==> config.mk <==
export PLATFORM = asap7
export DESIGN_NAME = fetch_pc_unit
export DESIGN_NICKNAME = d
export VERILOG_FILES = /design/src/rtl/fetch_pc_unit.sv
export SDC_FILE = /design/constraint.sdc
export NUM_CORES = 1
export LEC_CHECK = 0
export BUFFER_PORTS_ARGS = -buffer_cell BUFx4_ASAP7_75t_R
export CAP_MARGIN = 20
export CORE_ASPECT_RATIO = 1.4
export CORE_UTILIZATION = 40
export CORNER = TC
export DETAILED_ROUTE_END_ITERATION = 8
export MAX_ROUTING_LAYER = M5
export PLACE_DENSITY_LB_ADDON = 0.2
export SLEW_MARGIN = 20
export SYNTH_ARGS = -nofsm -noshare
export SYNTH_HDL_FRONTEND = slang
export SYNTH_SLANG_ARGS = --single-unit
==> constraint.sdc <==
# times in ps, capacitances in fF
create_clock -name clk -period 390 [get_ports clk]
set_clock_uncertainty 20 [all_clocks]
set_input_delay 39 -clock clk [delete_from_list [all_inputs] [get_ports clk]]
set_output_delay 39 -clock clk [all_outputs]
set_load 5 [all_outputs]
==> src/rtl/fetch_pc_unit.sv <==
// Fetch-stage PC generator with an in-order prediction queue, mispredict redirect/flush and BTB update.
// Optional build macro BTB_UPDATE_ALL_EN: update the BTB on every resolution, not only on mispredicts.
module fetch_pc_unit #(
  parameter int unsigned     PC_W     = 4,
  parameter int unsigned     QDEPTH   = 4,
  parameter logic [PC_W-1:0] RESET_PC = '0
) (
  input  logic            clk,
  input  logic            reset,
  input  logic            stall,
  output logic [PC_W-1:0] pc_out,
  input  logic [PC_W-1:0] pred_next_pc,
  input  logic            pred_taken,
  output logic            fetch_valid,
  input  logic            res_valid,
  input  logic            res_taken,
  input  logic [PC_W-1:0] res_target,
  output logic            upd_valid,
  output logic [PC_W-1:0] upd_pc,
  output logic [PC_W-1:0] upd_target,
  output logic            upd_taken,
  output logic            flush,
  output logic            q_full,
  output logic            res_underflow
);

  localparam int unsigned AW = (QDEPTH > 1) ? $clog2(QDEPTH) : 1;
  localparam int unsigned CW = AW + 1;
  localparam logic [CW-1:0] FULL_CNT = CW'(QDEPTH);

  logic [PC_W-1:0] q_pc    [QDEPTH];
  logic [PC_W-1:0] q_tgt   [QDEPTH];
  logic            q_taken [QDEPTH];

  logic [AW-1:0] head;
  logic [AW-1:0] tail;
  logic [CW-1:0] count;

  logic            q_empty;
  logic            resolve;
  logic            mispredict;
  logic            push;
  logic            pop;
  logic            upd_fire;
  logic [PC_W-1:0] head_seq;
  logic [PC_W-1:0] actual_next;
  logic [PC_W-1:0] predicted_next;

  always_comb begin
    q_empty        = (count == '0);
    q_full         = (count == FULL_CNT);
    resolve        = res_valid && !q_empty;
    head_seq       = q_pc[head] + PC_W'(1);
    actual_next    = res_taken ? res_target : head_seq;
    predicted_next = q_taken[head] ? q_tgt[head] : head_seq;
    mispredict     = resolve && (actual_next != predicted_next);
    fetch_valid    = !stall && !q_full && !mispredict;
    push           = fetch_valid;
    // A mispredict clears the whole queue, so its pop is folded into the clear.
    pop            = resolve && !mispredict;
  end

`ifdef BTB_UPDATE_ALL_EN
  assign upd_fire = resolve;
`else
  assign upd_fire = mispredict;
`endif

  // Queue payload needs no reset; validity is tracked by count alone.
  always_ff @(posedge clk) begin
    if (push) begin
      q_pc[tail]    <= pc_out;
      q_taken[tail] <= pred_taken;
      q_tgt[tail]   <= pred_next_pc;
    end
  end

  always_ff @(posedge clk) begin
    if (reset) begin
      pc_out        <= RESET_PC;
      head          <= '0;
      tail          <= '0;
      count         <= '0;
      flush         <= 1'b0;
      res_underflow <= 1'b0;
      upd_valid     <= 1'b0;
      upd_pc        <= '0;
      upd_target    <= '0;
      upd_taken     <= 1'b0;
    end else begin
      flush <= mispredict;
      if (res_valid && q_empty) begin
        res_underflow <= 1'b1;
      end

      upd_valid <= upd_fire;
      if (upd_fire) begin
        upd_pc     <= q_pc[head];
        upd_target <= res_target;
        upd_taken  <= res_taken;
      end

      if (mispredict) begin
        pc_out <= actual_next;
        head   <= '0;
        tail   <= '0;
        count  <= '0;
      end else begin
        if (pop) begin
          head <= head + AW'(1);
        end
        if (push) begin
          tail   <= tail + AW'(1);
          pc_out <= pred_taken ? pred_next_pc : pc_out + PC_W'(1);
        end
        case ({push, pop})
          2'b10:   count <= count + CW'(1);
          2'b01:   count <= count - CW'(1);
          default: count <= count;
        endcase
      end
    end
  end

endmodule

==> asap7_excerpts/config.mk <==
# From asap7/config.mk (excerpt)
# The design's config.mk overrides what is set with ?=.
export DONT_USE_CELLS          = *x1p*_ASAP7* *xp*_ASAP7*
export DONT_USE_CELLS          += SDF* ICG*
export MIN_ROUTING_LAYER       ?= M2
export MIN_CLK_ROUTING_LAYER   ?= M4
export MAX_ROUTING_LAYER       ?= M7
==> asap7_excerpts/tech.lef <==
# From asap7/lef/asap7_tech_1x_201209.lef (excerpt)
LAYER M1
  TYPE ROUTING ;
  DIRECTION VERTICAL ;
  PITCH 0.036 ;
  WIDTH 0.018 ;
END M1
LAYER M2
  TYPE ROUTING ;
  DIRECTION HORIZONTAL ;
  WIDTH 0.018 ;
  PITCH 0.045 0.036 ;
END M2
LAYER M3
  TYPE ROUTING ;
  DIRECTION VERTICAL ;
  PITCH 0.036 ;
  WIDTH 0.018 ;
END M3
LAYER M4
  TYPE ROUTING ;
  DIRECTION HORIZONTAL ;
  PITCH 0.048 ;
  WIDTH 0.024 ;
END M4
LAYER M5
  TYPE ROUTING ;
  DIRECTION VERTICAL ;
  PITCH 0.048 ;
  WIDTH 0.024 ;
END M5
LAYER M6
  TYPE ROUTING ;
  DIRECTION HORIZONTAL ;
  PITCH 0.064 ;
  WIDTH 0.032 ;
END M6
LAYER M7
  TYPE ROUTING ;
  DIRECTION VERTICAL ;
  PITCH 0.064 ;
  WIDTH 0.032 ;
  TYPE ROUTING ;
  DIRECTION VERTICAL ;
END M7
# From asap7/lef/asap7sc7p5t_28_R_1x_220121a.lef (excerpt)
SITE asap7sc7p5t
  CLASS CORE ;
  SIZE 0.054 BY 0.270 ;
END asap7sc7p5t
==> asap7_excerpts/setRC.tcl <==
# From asap7/setRC.tcl (excerpt)
# Resistance in kohm and capacitance in fF, per um of wire. Final timing uses extracted values instead.
set_layer_rc -layer M2 -resistance 4.62311E-02 -capacitance 1.84542E-01
set_layer_rc -layer M3 -resistance 3.63251E-02 -capacitance 1.53955E-01
set_layer_rc -layer M4 -resistance 2.03083E-02 -capacitance 1.89434E-01
set_layer_rc -layer M5 -resistance 1.93005E-02 -capacitance 1.71593E-01
set_layer_rc -layer M6 -resistance 1.18619E-02 -capacitance 1.76146E-01
set_layer_rc -layer M7 -resistance 1.25311E-02 -capacitance 1.47030E-01
set_wire_rc -signal -resistance 3.23151E-02 -capacitance 1.73323E-01
set_wire_rc -clock -resistance 5.13971E-02 -capacitance 1.44549E-01
==> asap7_excerpts/cells.lib <==
/* An excerpt, not the whole library; the values are those that the flow read. Cells: for some kinds
   of gate, the type with the most instances after synthesis of run 1. It also covers part of the
   worst setup path after layout of run 1. Delay tables are given for some arcs of that path, cut to
   the rows and columns near its slews and loads. Where several tables fit an arc's edges, the
   slowest sets its delay; tables that set no delay on this path are left out. The other tables are
   samples, cut to their first index points. All files have the units and conditions of the first.
   Everything else is left out. */
/* asap7/lib/NLDM/asap7sc7p5t_AO_RVT_TT_nldm_211120.lib.gz */
library (asap7sc7p5t_AO_RVT_TT_nldm_211120) {
  delay_model : table_lookup;
  capacitive_load_unit (1,ff);
  leakage_power_unit : "1pW";
  time_unit : "1ps";
  voltage_unit : "1V";
  nom_temperature : 25;
  nom_voltage : 0.7;
  operating_conditions (PVT_0P7V_25C) {
    process : 1;
    temperature : 25;
    voltage : 0.7;
  }
  lu_table_template (delay_template_7x7_x1) {
    variable_1 : input_net_transition;
    variable_2 : total_output_net_capacitance;
  }
  cell (AO211x2_ASAP7_75t_R) {
    area : 0.23328;
    pin (Y) {
      direction : output;
      function : "(A1 * A2) + (B) + (C)";
      timing () {
        related_pin : "B";
        timing_sense : positive_unate;
        timing_type : combinational;
        when : "(A1 * !A2 * !C)";
        cell_fall (delay_template_7x7_x1) {
          index_1 ("5, 10");
          index_2 ("2.88, 5.76");
          values ( \
            "27.1144, 32.8475", \
            "28.4097, 34.1446" \
          );
        }
      }
    }
    pin (A1) {
      direction : input;
      capacitance : 0.904652;
      rise_capacitance : 0.889725;
      fall_capacitance : 0.904652;
    }
    pin (A2) {
      direction : input;
      capacitance : 0.85239;
      rise_capacitance : 0.844793;
      fall_capacitance : 0.85239;
    }
    pin (B) {
      direction : input;
      capacitance : 0.820134;
      rise_capacitance : 0.806436;
      fall_capacitance : 0.820134;
    }
    pin (C) {
      direction : input;
      capacitance : 0.859869;
      rise_capacitance : 0.859869;
      fall_capacitance : 0.858046;
    }
  }
}
/* asap7/lib/NLDM/asap7sc7p5t_INVBUF_RVT_TT_nldm_220122.lib.gz */
library (asap7sc7p5t_INVBUF_RVT_TT_nldm_211120) {
  lu_table_template (delay_template_7x7_x1) {
    variable_1 : input_net_transition;
    variable_2 : total_output_net_capacitance;
  }
  cell (INVx1_ASAP7_75t_R) {
    area : 0.04374;
    leakage_power () {
      value : 51.1588;
    }
    pin (Y) {
      direction : output;
      function : "!A";
    }
    pin (A) {
      direction : input;
      capacitance : 0.619928;
      rise_capacitance : 0.619928;
      fall_capacitance : 0.619647;
    }
  }
  cell (INVx4_ASAP7_75t_R) {
    area : 0.08748;
    pin (Y) {
      direction : output;
      function : "!A";
      timing () {
        related_pin : "A";
        timing_sense : negative_unate;
        timing_type : combinational;
        cell_rise (delay_template_7x7_x1) {
          index_1 ("10, 20");
          index_2 ("2.88, 5.76");
          values ( \
            "8.37148, 11.3026", \
            "11.1416, 14.9496" \
          );
        }
      }
    }
    pin (A) {
      direction : input;
      capacitance : 2.33645;
      rise_capacitance : 2.3361;
      fall_capacitance : 2.33645;
    }
  }
}
/* asap7/lib/NLDM/asap7sc7p5t_OA_RVT_TT_nldm_211120.lib.gz */
library (asap7sc7p5t_OA_RVT_TT_nldm_211120) {
  lu_table_template (delay_template_7x7_x1) {
    variable_1 : input_net_transition;
    variable_2 : total_output_net_capacitance;
  }
  cell (OA21x2_ASAP7_75t_R) {
    area : 0.10206;
    leakage_power () {
      value : 177.822;
    }
    pin (Y) {
      direction : output;
      function : "(A1 * B) + (A2 * B)";
    }
    pin (A1) {
      direction : input;
      capacitance : 0.554684;
      rise_capacitance : 0.547145;
      fall_capacitance : 0.554684;
    }
    pin (A2) {
      direction : input;
      capacitance : 0.584891;
      rise_capacitance : 0.583924;
      fall_capacitance : 0.584891;
    }
    pin (B) {
      direction : input;
      capacitance : 0.572654;
      rise_capacitance : 0.572654;
      fall_capacitance : 0.565111;
    }
  }
  cell (OA31x2_ASAP7_75t_R) {
    area : 0.2187;
    pin (Y) {
      direction : output;
      function : "(A1 * B1) + (A2 * B1) + (A3 * B1)";
      timing () {
        related_pin : "A3";
        timing_sense : positive_unate;
        timing_type : combinational;
        cell_fall (delay_template_7x7_x1) {
          index_1 ("10, 20");
          index_2 ("1.44, 2.88, 5.76");
          values ( \
            "24.9254, 28.4735, 34.2911", \
            "27.7707, 31.3022, 37.1234" \
          );
        }
      }
    }
    pin (A1) {
      direction : input;
      capacitance : 0.881756;
      rise_capacitance : 0.865563;
      fall_capacitance : 0.881756;
    }
    pin (A2) {
      direction : input;
      capacitance : 0.886317;
      rise_capacitance : 0.871746;
      fall_capacitance : 0.886317;
    }
    pin (A3) {
      direction : input;
      capacitance : 1.06364;
      rise_capacitance : 1.06364;
      fall_capacitance : 1.06217;
    }
    pin (B1) {
      direction : input;
      capacitance : 0.5018;
      rise_capacitance : 0.5018;
      fall_capacitance : 0.494049;
    }
  }
}
/* asap7/lib/NLDM/asap7sc7p5t_SEQ_RVT_TT_nldm_220123.lib */
library (asap7sc7p5t_SEQ_RVT_TT_nldm_220123) {
  lu_table_template (delay_template_7x7) {
    variable_1 : input_net_transition;
    variable_2 : total_output_net_capacitance;
  }
  power_lut_template (passive_power_template_7x1) {
    variable_1 : input_transition_time;
  }
  cell (DFFHQNx1_ASAP7_75t_R) {
    area : 0.2916;
    leakage_power () {
      value : 229.737;
    }
    pin (QN) {
      direction : output;
      function : "IQN";
      timing () {
        related_pin : "CLK";
        timing_sense : non_unate;
        timing_type : rising_edge;
        cell_fall (delay_template_7x7) {
          index_1 ("10, 20, 40, 80");
          index_2 ("2.88, 5.76");
          values ( \
            "60.6831, 73.1098", \
            "63.9543, 76.3841", \
            "69.5821, 82.014", \
            "77.3232, 89.7627" \
          );
        }
      }
    }
    pin (CLK) {
      direction : input;
      capacitance : 0.474736;
      rise_capacitance : 0.474467;
      fall_capacitance : 0.474736;
      internal_power () {
        when : "(!D * !QN)";
        fall_power (passive_power_template_7x1) {
          index_1 ("5, 10, 20");
          values ( \
            "0.573837, 0.570405, 0.564506" \
          );
        }
      }
    }
    pin (D) {
      direction : input;
      capacitance : 0.558822;
      rise_capacitance : 0.558822;
      fall_capacitance : 0.555706;
    }
    ff (IQN,IQNN) {
      clocked_on : "CLK";
      next_state : "!D";
    }
  }
}
/* asap7/lib/NLDM/asap7sc7p5t_SIMPLE_RVT_TT_nldm_211120.lib.gz */
library (asap7sc7p5t_SIMPLE_RVT_TT_nldm_211120) {
  lu_table_template (delay_template_7x7_x1) {
    variable_1 : input_net_transition;
    variable_2 : total_output_net_capacitance;
  }
  cell (AND2x2_ASAP7_75t_R) {
    area : 0.08748;
    leakage_power () {
      value : 149.786;
    }
    pin (Y) {
      direction : output;
      function : "(A * B)";
    }
    pin (A) {
      direction : input;
      capacitance : 0.483326;
      rise_capacitance : 0.483326;
      fall_capacitance : 0.470103;
    }
    pin (B) {
      direction : input;
      capacitance : 0.526322;
      rise_capacitance : 0.526025;
      fall_capacitance : 0.526322;
    }
  }
  cell (AND2x4_ASAP7_75t_R) {
    area : 0.1458;
    pin (Y) {
      direction : output;
      function : "(A * B)";
      timing () {
        related_pin : "B";
        timing_sense : positive_unate;
        timing_type : combinational;
        cell_fall (delay_template_7x7_x1) {
          index_1 ("5, 10, 20");
          index_2 ("2.88, 5.76");
          values ( \
            "18.3162, 21.3482", \
            "19.9531, 23.0185", \
            "23.5853, 26.6441" \
          );
        }
      }
    }
    pin (A) {
      direction : input;
      capacitance : 1.02282;
      rise_capacitance : 1.02282;
      fall_capacitance : 1.00014;
    }
    pin (B) {
      direction : input;
      capacitance : 0.986417;
      rise_capacitance : 0.98545;
      fall_capacitance : 0.986417;
    }
  }
  cell (NAND2x1_ASAP7_75t_R) {
    area : 0.08748;
    leakage_power () {
      value : 91.2355;
    }
    pin (Y) {
      direction : output;
      function : "(!A) + (!B)";
    }
    pin (A) {
      direction : input;
      capacitance : 0.990183;
      rise_capacitance : 0.990183;
      fall_capacitance : 0.953971;
    }
    pin (B) {
      direction : input;
      capacitance : 0.990331;
      rise_capacitance : 0.988843;
      fall_capacitance : 0.990331;
    }
  }
  cell (XNOR2x1_ASAP7_75t_R) {
    area : 0.17496;
    pin (Y) {
      direction : output;
      function : "(A * B) + (!A * !B)";
      timing () {
        related_pin : "B";
        timing_sense : negative_unate;
        timing_type : combinational;
        when : "!A";
        cell_rise (delay_template_7x7_x1) {
          index_1 ("10, 20");
          index_2 ("0.72, 1.44");
          values ( \
            "11.5028, 14.4283", \
            "13.9732, 17.0987" \
          );
        }
      }
    }
    pin (A) {
      direction : input;
      capacitance : 1.51956;
      rise_capacitance : 1.48636;
      fall_capacitance : 1.51956;
    }
    pin (B) {
      direction : input;
      capacitance : 1.51635;
      rise_capacitance : 1.50544;
      fall_capacitance : 1.51635;
    }
  }
}
# ---- Use of the excerpt's cells after synthesis of run 1
# cell count area_um2
set synth_cell_usage {}
lappend synth_cell_usage {DFFHQNx1 60 17.496}
lappend synth_cell_usage {INVx1 45 1.968}
lappend synth_cell_usage {NAND2x1 37 3.237}
lappend synth_cell_usage {AND2x2 33 2.887}
lappend synth_cell_usage {OA21x2 25 2.552}
lappend synth_cell_usage {AO211x2 10 2.333}
lappend synth_cell_usage {OA31x2 2 0.437}
lappend synth_cell_usage {XNOR2x1 1 0.175}
lappend synth_cell_usage {{other types (31)} 176 19.683}
lappend synth_cell_usage {total 389 50.768}

# ---- Worst setup path after layout of run 1, arc by arc
# Extracted parasitics: loads include the wires, and delays are computed at the effective capacitance, not at the whole load.
dict set report layout_path_start {
  path_kind {flip-flop to output port}
  launch_clock_arrival_ps 61.7
}
# cell pins edge_in_out input_wire_delay_ps in_slew_ps fanout output_load_fF arc_delay_ps
set layout_path_arcs {}
lappend layout_path_arcs {DFFHQNx1 {CLK -> QN} {rise -> fall} 0.0 21.6 3 3.78 68.2}
lappend layout_path_arcs {BUFx6f {A -> Y} {fall -> fall} 0.1 41.9 8 7.30 30.8}
lappend layout_path_arcs {AND2x4 {B -> Y} {fall -> fall} 0.8 14.8 2 2.18 20.9}
lappend layout_path_arcs {AO211x2 {B -> Y} {fall -> fall} 0.3 9.1 4 3.00 28.3}
lappend layout_path_arcs {OA211x2 {C -> Y} {fall -> fall} 0.2 16.4 2 2.32 43.2}
lappend layout_path_arcs {OA31x2 {A3 -> Y} {fall -> fall} 0.3 18.7 2 2.29 29.4}
lappend layout_path_arcs {XNOR2x1 {B -> Y} {fall -> rise} 0.2 16.6 1 1.32 15.6}
lappend layout_path_arcs {AND5x2 {E -> Y} {rise -> rise} 0.1 19.8 2 2.23 44.5}
lappend layout_path_arcs {AO31x2 {A3 -> Y} {rise -> rise} 0.4 19.8 2 3.59 28.9}
lappend layout_path_arcs {NAND2x2 {B -> Y} {rise -> fall} 0.9 23.4 2 3.40 14.7}
lappend layout_path_arcs {INVx4 {A -> Y} {fall -> rise} 0.4 17.6 2 2.76 10.2}
lappend layout_path_arcs {BUFx6f {A -> Y} {rise -> rise} 0.6 11.5 1 5.64 18.7}
dict set report layout_capture {
  t_arrival_ps 420.4
  required_time_ps 331.0
  slack_ps -89.4
}

==> results.sh, run 1 <==
export IMPL_synth_area_leaders="DFFHQNx1 (34%), NAND2x1 (6.4%), AND2x2 (5.7%)"
export IMPL_detailedRoute_firstPassIterationCount=3
export IMPL_cts_buffer_depth=2
export IMPL_globalRouteOverflowTotal=0
export IMPL_netlist_top_cells_count="DFFHQNx1 (60), INVx1 (45), NAND2x1 (37)"
export IMPL_worst_setup_path_start_kind="flip-flop"
export IMPL_max_cap_viol_count=0
export IMPL_netlist_cell_type_count=39
export IMPL_area_delta_synth_final_pct=36.2
export IMPL_result_of_the_run="complete, but fails checks"
export IMPL_synth_sequential_area_ratio_pct=34.5
export IMPL_globalplace_congestion=0.554
export IMPL_diodes=0
export IMPL_final_max_slew_viol_count=0
export IMPL_setup_viol=60
export IMPL_max_slew_margin_rel_pct=63.2
export IMPL_placement_cell_area_um2=60.4
export IMPL_cts_htree_levels=3
export IMPL_nNetsFinal=510
export IMPL_routed_via_count=3693
export IMPL_final_setup_tns_ps=-4013
export IMPL_routed_wl_m3_um=607
export IMPL_floorplan_initialDensity_pct=40.6
export IMPL_synth_instances=389
export IMPL_finalWorstSetupSlack_ps=-89.4
export IMPL_antenna_violating_nets_post_route=0
export IMPL_syn_num_nets=403
export IMPL_synthMostInstantiatedCell="DFFHQNx1"
export IMPL_cts_root_buf="BUFx4"
export IMPL_crit_arrival_ps=420
export IMPL_detail_route_wirelength_m2_um=422
export IMPL_cts_tree="built"
export IMPL_num_io_pins=32
export IMPL_fmax_mhz=2090
export IMPL_worstSetupEndpointType="output pin"
export IMPL_power_leakage_nw=67.9
export IMPL_post_route_period_util_pct=123
export IMPL_power_total_uw=983
export IMPL_critical_path_class="flip-flop to output pin"
export IMPL_cts_inserted_buffers=9
export IMPL_power_per_cell_area_mw_per_mm2=14200
export IMPL_m4_wirelength_um=52
export IMPL_io_buffer_count=31
export IMPL_die_area_um2=177
export IMPL_place_detailed_hpwl_um=850
export IMPL_drt_via_density=6.17
export IMPL_hold_path_class="primary input to flip-flop"
export IMPL_clkTransAtPathRegs_ps=22
export IMPL_core_um2=125
export IMPL_grt_pass1_vias=3537
export IMPL_top_layer_used="M5"
export IMPL_postSynth_topFlopCell="DFFHQNx1"
export IMPL_clk_latency_ps=63
export IMPL_syn_area_cell_um2=0.131
export IMPL_finalWorstPathRequiredPeriod_ps=479
export IMPL_fp_dieH_um=15.3
export IMPL_crit_fanout=8
export IMPL_post_route_cells_drive_above_1_share_pct=55.1
export IMPL_synth_seq_cells=60
export IMPL_tritoncts_num_sinks=60
export IMPL_post_drt_wl_per_cell_um=1.85
export IMPL_grt_start_max_net_pins=19
export IMPL_synth_top_cell_by_area="DFFHQNx1"
export IMPL_floorplan_die_width_um=11.5
export IMPL_synth_warning_count=1
export IMPL_final_hold_fails=0
export IMPL_rrSetupSlack_ps=-85
export IMPL_drt_drc_violations_left=0
export IMPL_detailedRoute_firstIterationViolations=50
export IMPL_row_count=49
export IMPL_track_usage_pct=10.4
export IMPL_postSynth_asyncResetShare_pct=0
export IMPL_synth_largest_type_area_fraction_pct=34.5
export IMPL_worstPathRequired_ps=331
export IMPL_wire_length_of_the_first_global_routing_pass_mm=1.76
export IMPL_finalWirelength_mm=1.11
export IMPL_violated_checks="setup timing"
export IMPL_worstMarginPinSlew_ps=118
export IMPL_final_cell_area_um2=69.2
export IMPL_post_synth_instance_area_um2=50.8
export IMPL_setup_repair_after_global_routing_missed_its_margin="yes"
export IMPL_vdd_ir_drop_worst_mv=3.77
export IMPL_nFillCells=657
## registers in the layout, indices dropped and copies added, names as in the netlist, named ones only
name / flops
q_pc: 16
q_tgt: 16
upd_taken: 1
flush: 1
tail: 2
res_underflow: 1
count: 3
q_taken: 4
upd_target: 4
pc_out: 4
upd_pc: 4
head: 2
## path summary, 6_finish.rpt
check / start / end / cells after the start
worst max-delay path: flip-flop / fetch_valid / 11
worst min-delay path: pred_next_pc[0] / q_tgt[0][0] / 4
worst max register to register: flip-flop / upd_pc[3] / 15
worst min register to register: q_tgt[0][2] / q_tgt[0][2] / 1
## critical path: stages (launching register included)
cell and delay [ps]:
DFFHQNx1 68, BUFx6f 31, AND2x4 21, AO211x2 28, OA211x2 43, OA31x2 29, XNOR2x1 16, AND5x2 45
AO31x2 29, NAND2x2 15, INVx4 10, BUFx6f 19
## where the power goes
group          internal, mW  leakage (nW)  switching [mW]  total [mW]
registers             0.292          13.6          0.0450       0.337
logic                 0.284          51.8           0.204       0.488
clock network        0.0891          2.52          0.0697       0.159
## layer usage
layer	GRT usage, %	vias up
M1	-	1541
M2	16.1	2009
M3	18.2	122
M4	1.84	21
M5	2.38	0
M6	-	0
M7	-	-
## through the flow
stage	utilization (%)	worst slack, ps	std cells	hold WS [ps]
2_1_floorplan	-	-40.5	389	26.1
3_3_place_gp	48.3	-67.4	558	33.3
3_5_place_dp	48.3	-73.6	558	33.6
4_1_cts	54.7	-86.5	594	4.54
5_1_grt	55.3	-103	599	2.95
6_report	55.3	-89.4	599	6.04
## cells by family after synthesis
kind of cell,Yosys count,synth area share [%]
xor gates and xnor gates,14,4.45
buffers and inverters,66,8.13
DFF,60,34.5
AOI/OAI and AO/OA,123,30.2
and+or+nand+nor,126,22.8
## final cells by class
| type | instances | area [um^2] | share of cell area (%) |
|---|---|---|---|
| clock inverters | 2 | 0.146 | 0.211 |
| repair buffers | 112 | 12.5 | 18.0 |
| clock buffers | 14 | 1.82 | 2.64 |
| flip-flops and latches | 60 | 17.5 | 25.3 |
| multi-input cells | 265 | 32.2 | 46.5 |
| inverters | 48 | 2.17 | 3.14 |
| well taps | 98 | 2.86 | 4.13 |
## cells in the final DEF (no fill, tap or decap), types with 2 or more instances in the layout
| cell type | Yosys | routed |
|---|---|---|
| AND2x2 | 33 | 13 |
| BUFx2 | 7 | 12 |
| INVx1 | 45 | 45 |
| AO21x1 | 19 | 19 |
| OR2x2 | 5 | 5 |
| AOI21x1 | 20 | 20 |
| BUFx12f | 1 | 8 |
| OA211x2 | 23 | 23 |
| NAND2x1 | 37 | 22 |
| AOI211x1 | 6 | 6 |
| OR4x1 | 5 | 5 |
| AND2x4 | 0 | 20 |
| DFFHQNx1 | 60 | 60 |
| INVx2 | 2 | 2 |
| XNOR2x2 | 12 | 12 |
| NOR2x1 | 10 | 5 |
| OR3x1 | 11 | 11 |
| BUFx4 | 0 | 39 |
| OAI21x1 | 11 | 11 |
| OR5x1 | 2 | 2 |
| NAND2x2 | 2 | 18 |
| AND3x4 | 0 | 2 |
| OA21x2 | 25 | 25 |
| AO211x2 | 10 | 10 |
| AND3x1 | 14 | 13 |
| AO21x2 | 3 | 3 |
| NOR2x2 | 1 | 7 |
| BUFx3 | 4 | 47 |
| INVx3 | 1 | 2 |
| OA31x2 | 2 | 2 |
| BUFx6f | 5 | 17 |
| NAND3x1 | 2 | 2 |
## timing repair
action,4_1_cts,5_1_grt
endpoints found under the setup margin,60,60
gates resized for setup,80,13
endpoints found under the hold margin,14,0
gates cloned,3,1
pin swaps,15,6
hold buffers,10,0
setup buffers,8,7
No activity file was read; power rests on OpenSTA's default activity.
==> run 2, diff against run 1 <==
PLACE_DENSITY_LB_ADDON = unset   (was 0.2)
==> run 2 against run 1 <==
Net effect: the run still ends with setup timing unresolved; worst setup slack worse by 19 ps; critical path depth rose by 1; die area is the same; final cell count up 1.8%; power up 0.14%; sequential cell count did not move; via count up 0.92%; register-to-register slack about the same; clock power shrank 3%; worst hold slack worse by 0.28 ps; final area shrank 0.53%; clock-buffer cell count did not move; largest cell class unchanged.
==> results.sh, run 2 (synthesis results as in run 1) <==
export IMPL_result_of_the_run="complete, but fails checks"
export IMPL_violated_checks="setup timing"
export IMPL_whs_ps=5.76
export IMPL_worst_setup_path_start_kind="flip-flop"
export IMPL_antenna_violating_nets_post_route=0
export IMPL_vdd_ir_drop_worst_mv=3.77
export IMPL_critical_path_class="flip-flop to output pin"
export IMPL_numPlacedInstances=562
export IMPL_place_detailed_hpwl_um=847
export IMPL_nNetsFinal=521
export IMPL_num_io_pins=32
export IMPL_die_area_um2=177
export IMPL_commonest_non_fill_non_tap_cell_in_the_layout="DFFHQNx1"
export IMPL_track_usage_pct=10.5
export IMPL_post_route_period_util_pct=128
export IMPL_io_buffer_count=31
export IMPL_clk_latency_ps=62
export IMPL_nFillCells=667
export IMPL_fp_dieH_um=15.3
export IMPL_cts_inserted_buffers=9
export IMPL_final_cell_area_um2=68.8
export IMPL_floorplan_die_width_um=11.5
export IMPL_clkTransAtPathRegs_ps=21
export IMPL_finalWorstPathRequiredPeriod_ps=498
export IMPL_tritoncts_num_sinks=60
export IMPL_cts_htree_levels=3
export IMPL_drt_drc_violations_left=0
export IMPL_whs_path_depth=4
export IMPL_floorplan_initialDensity_pct=40.6
export IMPL_grt_pass1_vias=3638
export IMPL_grt_start_max_net_pins=18
export IMPL_worstSetupEndpointType="output pin"
export IMPL_hold_path_class="primary input to flip-flop"
export IMPL_wire_length_of_the_first_global_routing_pass_mm=1.79
export IMPL_final_max_slew_viol_count=0
export IMPL_routed_via_count=3727
export IMPL_worstPathRequired_ps=331
export IMPL_crit_fanout=8
export IMPL_crit_arrival_ps=439
export IMPL_setup_repair_after_global_routing_missed_its_margin="yes"
export IMPL_diodes=0
export IMPL_max_slew_margin_rel_pct=66.9
export IMPL_setup_viol=60
export IMPL_drt_via_density=6.11
export IMPL_finalWorstSetupSlack_ps=-108
export IMPL_final_hold_fails=0
export IMPL_final_cell_mix="DFFHQNx1 (60), BUFx3 (57), INVx1 (45)"
export IMPL_max_cap_viol_count=0
export IMPL_power_leakage_nw=67.8
export IMPL_fmax_mhz=2010
export IMPL_globalRouteOverflowTotal=0
export IMPL_post_route_cells_drive_above_1_share_pct=55.7
export IMPL_core_um2=125
export IMPL_cts_tree="built"
export IMPL_finalNonFillerCells=610
export IMPL_cts_buffer_depth=2
export IMPL_power_per_cell_area_mw_per_mm2=14300
export IMPL_biggestRegsByFlops="q_pc: 16 flops, q_tgt: 16 flops"
export IMPL_post_drt_wl_per_cell_um=1.85
export IMPL_placement_cell_area_um2=60.6
export IMPL_cts_root_buf="BUFx4"
export IMPL_worstMarginPinSlew_ps=106
export IMPL_row_count=49
export IMPL_finalWirelength_mm=1.13
export IMPL_detailedRoute_firstPassIterationCount=2
export IMPL_detailedRoute_firstIterationViolations=30
export IMPL_layout_core_utilization_pct=55.0
export IMPL_timing_reg2reg_worst_path_depth=13
export IMPL_power_total_uw=985
export IMPL_area_delta_synth_final_pct=35.5
export IMPL_globalplace_congestion=0.625
## run 2: what timing repair did
| action | CTS | global route |
|---|---|---|
| gates resized for setup | 51 | 12 |
| pin swaps | 14 | 17 |
| endpoints found under the setup margin | 60 | 60 |
| gates cloned | 3 | 1 |
| hold buffers | 10 | 0 |
| endpoints found under the hold margin | 14 | 0 |
| setup buffers | 12 | 6 |
## run 2: final cells by class
type | count | area (um^2) | area share (%)
Tap cell | 98 | 2.86 | 4.15
Timing Repair Buffer | 124 | 13.2 | 19.1
Sequential cell | 60 | 17.5 | 25.4
Inverter | 48 | 2.17 | 3.16
Clock inverter | 2 | 0.146 | 0.212
Multi-Input combinational cell | 264 | 31.2 | 45.3
Clock buffer | 14 | 1.78 | 2.59
## run 2: power breakdown
group | switching (mW) | total, mW | internal [mW] | leakage (nW)
clock network | 0.0701 | 0.155 | 0.0852 | 2.42
logic | 0.207 | 0.494 | 0.288 | 51.8
registers | 0.0435 | 0.335 | 0.292 | 13.6
total | 0.320 | 0.985 | 0.665 | 67.8
## run 2: metrics by stage
step	worst slack, ps	TNS, ps
after global placement	-69.9	-3347
after global routing	-121	-4849
final	-108	-4256
after floorplan	-40.5	-1733
after detailed placement	-71.5	-3408
after CTS	-115	-4354
## run 2: metal layers
metal,global-route usage (%),vias to the layer above,wire (um)
M6,-,0,0
M2,16.3,2010,424
M7,-,-,0
M1,-,1563,-
M5,2.17,0,22
M3,18.4,130,624
M4,1.91,24,56
## run 2: path summary, 6_finish.rpt
path	end	slack (ps)	startpoint
setup / recovery	fetch_valid	-108	flip-flop
hold / removal	q_tgt[0][1]	6	pred_next_pc[1]
setup reg to reg	q_taken[1]	-86	flip-flop
hold reg to reg	q_tgt[0][2]	34	q_tgt[0][2]
## run 2: worst max-delay path: stages (launching register included)
cell      delay (ps)
DFFHQNx1          71
BUFx6f            30
AND2x4            21
AO211x2           29
OA211x2           32
OA31x2            34
XNOR2x1           24
AND5x2            44
AO31x2            29
NAND2x2           13
INVx3             12
BUFx6f            18
BUFx6f            18
